### src/rtl/regfile_write_arbiter_if.sv
// rtl/regfile_write_arbiter_if.sv - requester-side and register-file-side signals of the write arbiter
interface regfile_write_arbiter_if #(
    parameter int S = 2,
    parameter int N = 16,
    parameter int R = 3
);
    localparam int L = 2 ** S;

    logic           gwe;
    logic [L-1:0]   req;
    logic [L*R-1:0] wsel_in;
    logic [L*N-1:0] wdata_in;
    logic [L-1:0]   grant;
    logic [S-1:0]   grant_idx;
    logic           grant_valid;
    logic           rf_we;
    logic [R-1:0]   rf_wsel;
    logic [N-1:0]   rf_wdata;

    modport master (
        output gwe, req, wsel_in, wdata_in,
        input  grant, grant_idx, grant_valid, rf_we, rf_wsel, rf_wdata
    );

    modport slave (
        input  gwe, req, wsel_in, wdata_in,
        output grant, grant_idx, grant_valid, rf_we, rf_wsel, rf_wdata
    );
endinterface

### src/rtl/regfile_write_arbiter.sv
// rtl/regfile_write_arbiter.sv - round-robin owner of the register-file write port with bounded bursts
module regfile_write_arbiter #(
    parameter int S         = 2,
    parameter int N         = 16,
    parameter int R         = 3,
    parameter int MAX_BURST = 4
) (
    input  logic                  clk,
    input  logic                  rst,
    regfile_write_arbiter_if.slave bus
);
    localparam int L  = 2 ** S;
    localparam int CW = (MAX_BURST > 1) ? $clog2(MAX_BURST) : 1;

    typedef enum logic {IDLE, OWNED} state_t;

    state_t        state_q, state_d;
    logic [S-1:0]  owner_q, owner_d;
    logic [S-1:0]  ptr_q, ptr_d;
    logic [CW-1:0] cnt_q, cnt_d;

    logic          own_req;
    logic          cnt_last;
    logic [L-1:0]  others;
    logic [S-1:0]  pick_ptr;
    logic [S-1:0]  pick_next;

    // First set bit of mask scanning start, start+1, ... with wrap.
    function automatic logic [S-1:0] rr_pick(input logic [L-1:0] mask, input logic [S-1:0] start);
        logic [S-1:0] idx;
        logic [S-1:0] res;
        logic         found;
        res   = start;
        found = 1'b0;
        for (int i = 0; i < L; i++) begin
            idx = start + S'(i);
            if (mask[idx] && !found) begin
                res   = idx;
                found = 1'b1;
            end
        end
        return res;
    endfunction

    assign own_req   = bus.req[owner_q];
    assign others    = bus.req & ~(L'(1) << owner_q);
    assign cnt_last  = (cnt_q == CW'(MAX_BURST - 1));
    assign pick_ptr  = rr_pick(bus.req, ptr_q);
    assign pick_next = rr_pick(others, owner_q + S'(1));

    always_ff @(posedge clk) begin
        if (rst) begin
            state_q <= IDLE;
            owner_q <= '0;
            ptr_q   <= '0;
            cnt_q   <= '0;
        end else begin
            state_q <= state_d;
            owner_q <= owner_d;
            ptr_q   <= ptr_d;
            cnt_q   <= cnt_d;
        end
    end

    always_comb begin
        state_d = state_q;
        owner_d = owner_q;
        ptr_d   = ptr_q;
        cnt_d   = cnt_q;
        if (bus.gwe) begin
            case (state_q)
                IDLE: begin
                    if (|bus.req) begin
                        state_d = OWNED;
                        owner_d = pick_ptr;
                        cnt_d   = '0;
                        ptr_d   = pick_ptr + S'(1);
                    end
                end
                OWNED: begin
                    if (!own_req) begin
                        // Owner released: hand over in the same edge, no dead cycle.
                        if (|others) begin
                            owner_d = pick_ptr;
                            cnt_d   = '0;
                            ptr_d   = pick_ptr + S'(1);
                        end else begin
                            state_d = IDLE;
                            cnt_d   = '0;
                        end
                    end else if (!cnt_last) begin
                        cnt_d = cnt_q + CW'(1);
                    end else if (|others) begin
                        owner_d = pick_next;
                        cnt_d   = '0;
                        ptr_d   = pick_next + S'(1);
                    end else begin
                        cnt_d = '0;
                    end
                end
                default: state_d = IDLE;
            endcase
        end
    end

    always_comb begin
        bus.grant_valid = (state_q == OWNED);
        bus.grant       = '0;
        bus.grant_idx   = '0;
        bus.rf_wsel     = '0;
        bus.rf_wdata    = '0;
        bus.rf_we       = 1'b0;
        if (state_q == OWNED) begin
            bus.grant     = L'(1) << owner_q;
            bus.grant_idx = owner_q;
            bus.rf_wsel   = bus.wsel_in[owner_q*R +: R];
            bus.rf_wdata  = bus.wdata_in[owner_q*N +: N];
            bus.rf_we     = own_req & bus.gwe;
        end
    end
endmodule

### src/flat_wrapper.sv
// flat-port wrapper written by rule: the top's interface ports become plain ports
module regfile_write_arbiter_flat 
#(
    parameter int S         = 2,
    parameter int N         = 16,
    parameter int R         = 3,
    parameter int MAX_BURST = 4
)
  (clk, rst, bus_gwe, bus_req, bus_wsel_in, bus_wdata_in, bus_grant, bus_grant_idx, bus_grant_valid, bus_rf_we, bus_rf_wsel, bus_rf_wdata);
  regfile_write_arbiter_if #(.S(S), .N(N), .R(R)) bus_i ();
  input  logic clk;
  input  logic rst;
  input wire logic [$bits(bus_i.gwe)-1:0] bus_gwe;
  input wire logic [$bits(bus_i.req)-1:0] bus_req;
  input wire logic [$bits(bus_i.wsel_in)-1:0] bus_wsel_in;
  input wire logic [$bits(bus_i.wdata_in)-1:0] bus_wdata_in;
  output wire logic [$bits(bus_i.grant)-1:0] bus_grant;
  output wire logic [$bits(bus_i.grant_idx)-1:0] bus_grant_idx;
  output wire logic [$bits(bus_i.grant_valid)-1:0] bus_grant_valid;
  output wire logic [$bits(bus_i.rf_we)-1:0] bus_rf_we;
  output wire logic [$bits(bus_i.rf_wsel)-1:0] bus_rf_wsel;
  output wire logic [$bits(bus_i.rf_wdata)-1:0] bus_rf_wdata;
  assign bus_i.gwe = bus_gwe;
  assign bus_i.req = bus_req;
  assign bus_i.wsel_in = bus_wsel_in;
  assign bus_i.wdata_in = bus_wdata_in;
  assign bus_grant = bus_i.grant;
  assign bus_grant_idx = bus_i.grant_idx;
  assign bus_grant_valid = bus_i.grant_valid;
  assign bus_rf_we = bus_i.rf_we;
  assign bus_rf_wsel = bus_i.rf_wsel;
  assign bus_rf_wdata = bus_i.rf_wdata;
  regfile_write_arbiter #(.S(S), .N(N), .R(R), .MAX_BURST(MAX_BURST)) u_core (.clk(clk), .rst(rst), .bus(bus_i));
endmodule
### config.mk
export PLATFORM = ihp-sg13g2
export DESIGN_NAME = regfile_write_arbiter_flat
export DESIGN_NICKNAME = d
export VERILOG_FILES = /design/src/rtl/regfile_write_arbiter_if.sv /design/src/rtl/regfile_write_arbiter.sv /design/src/flat_wrapper.sv
export SDC_FILE = /design/constraint.sdc
export NUM_CORES = 1
export LEC_CHECK = 0
export BUFFER_PORTS_ARGS = -buffer_cell sg13g2_buf_4
export CAP_MARGIN = 40
export CORE_MARGIN = 20
export CORE_UTILIZATION = 40
export DETAILED_ROUTE_END_ITERATION = 10
export PLACE_DENSITY = 0.77
export SETUP_SLACK_MARGIN = 0.2
export SLEW_MARGIN = 20
export SYNTH_ARGS = -nofsm -noshare
export SYNTH_HDL_FRONTEND = slang
export SYNTH_SLANG_ARGS = --single-unit
### constraint.sdc
create_clock -name clk -period 1.3 [get_ports clk]
set_input_delay 0.26 -clock clk [delete_from_list [all_inputs] [get_ports clk]]
set_output_delay 0.26 -clock clk [all_outputs]
set_load 0.05 [all_outputs]
==> results_dict.tcl <==
set metrics [dict create \
    wl_metal3_um 3600 \
    synth.distinct_cells 33 \
    wl_metal2_um 5810 \
    routed.top_layer "Metal4" \
    grt_setup_unrepaired "true" \
    wl_metal4_um 226 \
    path_clk_slew_ns 0.04 \
    syn_inst 139 \
    row_count 19 \
    initial_core_util_pct 42.1 \
    synth_top_flop_cell "dfrbpq_1" \
    p_total_mw 1.27 \
    dieArea_um2 13200 \
    drcViolationCount 0 \
    grt_pass1_vias 1637 \
    fin_nets 363 \
    clock_path_buffers 2 \
    hold_violations 0 \
    cts.sinks 7 \
    cp.required_ns 1.04 \
    via_count 1664 \
    cellPowerDensity_nw_per_um2 275 \
    area_growth_pct 105 \
    max-slew-margin-rel_pct 90.8 \
    ctsHtreeMaxLevel 1 \
    r2r_end "u_core.ptr_q[1]" \
    grt_max_degree 9 \
    crit_path_end_kind "output port" \
    placement.io_buffers 109 \
    drtAntennaViolNets 0 \
    cts_tree "built" \
    avgSynthCellArea_um2 16.2 \
    finalCritPeriodShare_pct 98.9 \
    dieWidth_um 115 \
    grt_pass1_wl_um 13200 \
    hold_slack_ns 0.255 \
    routed_wl_um 9640 \
    hpwlAfterDp_um 7970 \
    worst_slew_pin_slew_ns 0.231 \
    max_freq_mhz 778 \
    track_usage_pct 9.48 \
    finalSetupViolations 0 \
    nWellTaps 0 \
    yosysSeqAreaShare_pct 15.2 \
    layout-drive-gt1-share_pct 63.8 \
    die_y_um 115 \
    diodes 0 \
    arrival_ns 1.03 \
    yosysTopAreaCell "mux4_1" \
    netlist_area_um2 2250 \
    vias_per_cell 5.96 \
    grt_overflow 0 \
    drv_fanout 0 \
    r2r_start "u_core.owner_q[0]" \
    crit_path_start_kind "register" \
    hp-class "in -> reg" \
    max-vdd-ir-drop_uv 3430 \
    ys_ff_latch 7 \
    regToRegSetupSlack_ns 0.07 \
    dr.pass1.iters 4 \
    hold_end "u_core.owner_q[1]" \
    skew_ns 0.000206 \
    ios 110 \
    holdPathStages 2 \
    synth_most_common_cell "and2_1" \
    yosys_warnings 1 \
    path_class "reg -> out" \
    outcome "completed" \
    antenna_found_initial 0 \
    hp-start "rst" \
    clk_latency_ns 0.17 \
    core_um2 5340 \
    reg2regPathDepth 7 \
    wire_per_inst_um 34.5 \
    ys_top_cells_by_count "and2_1 (21), mux4_1 (20), a21oi_1 (11)" \
    cts_buffers 3 \
    crit_fanout 8 \
    routabilityCongestion 0.492 \
    synth_top_area_share_pct 33.9 \
    fin_crit_ns 1.29 \
    slew_violations 0 \
    cap_violations 0 \
    synthTopCellsByArea "mux4_1 (34%), dfrbpq_1 (15%), and2_1 (8.5%)" \
    leakage_nw 114 \
    cts_root_buf "buf_4" \
    drt_iter0_markers 108 \
]
-- cell usage in the layout, fill, tap and decap left out, types with 2 or more instances in the layout --
| cell | instances |
|---|---|
| nor3_2 | 5 |
| buf_1 | 14 |
| dfrbpq_1 | 4 |
| mux4_1 | 20 |
| a221oi_1 | 4 |
| nand2_2 | 3 |
| nand3_1 | 3 |
| buf_16 | 3 |
| nor3_1 | 2 |
| buf_4 | 90 |
| nand3b_1 | 2 |
| xor2_1 | 2 |
| buf_8 | 33 |
| inv_1 | 6 |
| inv_2 | 3 |
| a21oi_1 | 6 |
| dfrbpq_2 | 3 |
| tiehi | 7 |
| nor2_2 | 6 |
| nor2_1 | 4 |
| nand2_1 | 4 |
| mux2_1 | 2 |
| o21ai_1 | 4 |
| and2_2 | 17 |
| nand2b_2 | 2 |
| a21o_1 | 2 |
| nand2b_1 | 5 |
| buf_2 | 4 |
| and2_1 | 4 |
| a21oi_2 | 5 |
-- flip-flops by register name, indices dropped and copies added (netlist names) --
signal,flops
u_core.cnt_q,2
u_core.owner_q,2
u_core.ptr_q,2
u_core.bus.grant_valid,1
-- critical path: stages, from the launching register on --
cell and delay [ns]:
dfrbpq_2 0.23, buf_8 0.12, buf_16 0.09, mux4_1 0.22
and2_2 0.10, buf_8 0.09
-- worst max-delay path by stage --
stage / slack, ns / depth (start not counted) / endpoint / from
2_1_floorplan: 0.14 / 6 / u_core.cnt_q[1] / bus_req[0]
3_3_place_gp: 0.11 / 5 / bus_rf_we / bus_req[0]
3_5_place_dp: 0.04 / 7 / u_core.ptr_q[1] / bus_req[1]
4_1_cts: 0.05 / 5 / bus_rf_wdata[6] / u_core.owner_q[0]
5_1_grt: -0.03 / 5 / bus_rf_wdata[8] / u_core.owner_q[0]
6_report: 0.01 / 5 / bus_rf_wdata[11] / u_core.owner_q[0]
-- per-layer routing --
metal | vias up | global-route usage (%)
Metal4 | 0 | 0
Metal3 | 53 | 12.1
Metal2 | 800 | 27.9
Metal5 | - | 0
Metal1 | 811 | -
-- through the flow --
stage          TNS, ns  std cells  cell area [µm²]  util (%)  setup slack, ns
2_1_floorplan        0        145             2440         -            0.137
3_3_place_gp         0        260             3970      74.4            0.109
3_5_place_dp         0        260             3970      74.4           0.0432
4_1_cts              0        277             4440      83.1           0.0502
5_1_grt         -0.384        279             4620      86.4          -0.0338
6_report             0        279             4620      86.4           0.0145
-- cells by family after synthesis --
family / count (synthesis) / share of synthesized area (%)
AND/OR/NAND/NOR: 65 / 26.6
AO/OA/AOI/OAI: 22 / 10.4
multiplexers: 22 / 35.5
buffers and inverters: 20 / 10.6
flip-flops: 7 / 15.2
XOR/XNOR: 2 / 1.29
other: 1 / 0.323
-- cell type report --
type | instances | area [µm²]
Fill cell | 169 | 726
Clock inverter | 1 | 5.44
Inverter | 9 | 59.9
Multi-Input combinational cell | 111 | 1790
Tie cell | 7 | 50.8
Clock buffer | 3 | 43.5
Sequential cell | 7 | 348
Timing Repair Buffer | 141 | 2320
-- where the power goes --
group | internal [mW] | switching [mW] | total [mW]
Clock | 0.0868 | 0.0624 | 0.149
Combinational | 0.481 | 0.307 | 0.789
Sequential | 0.313 | 0.0172 | 0.330
Total | 0.881 | 0.387 | 1.27
-- repair_timing --
item,in CTS,in global routing
pin swaps,5,9
hold buffers,0,0
setup buffers,13,2
endpoints found under the setup margin,27,33
resized for setup,40,21
Power figures use the tool's default switching activity.
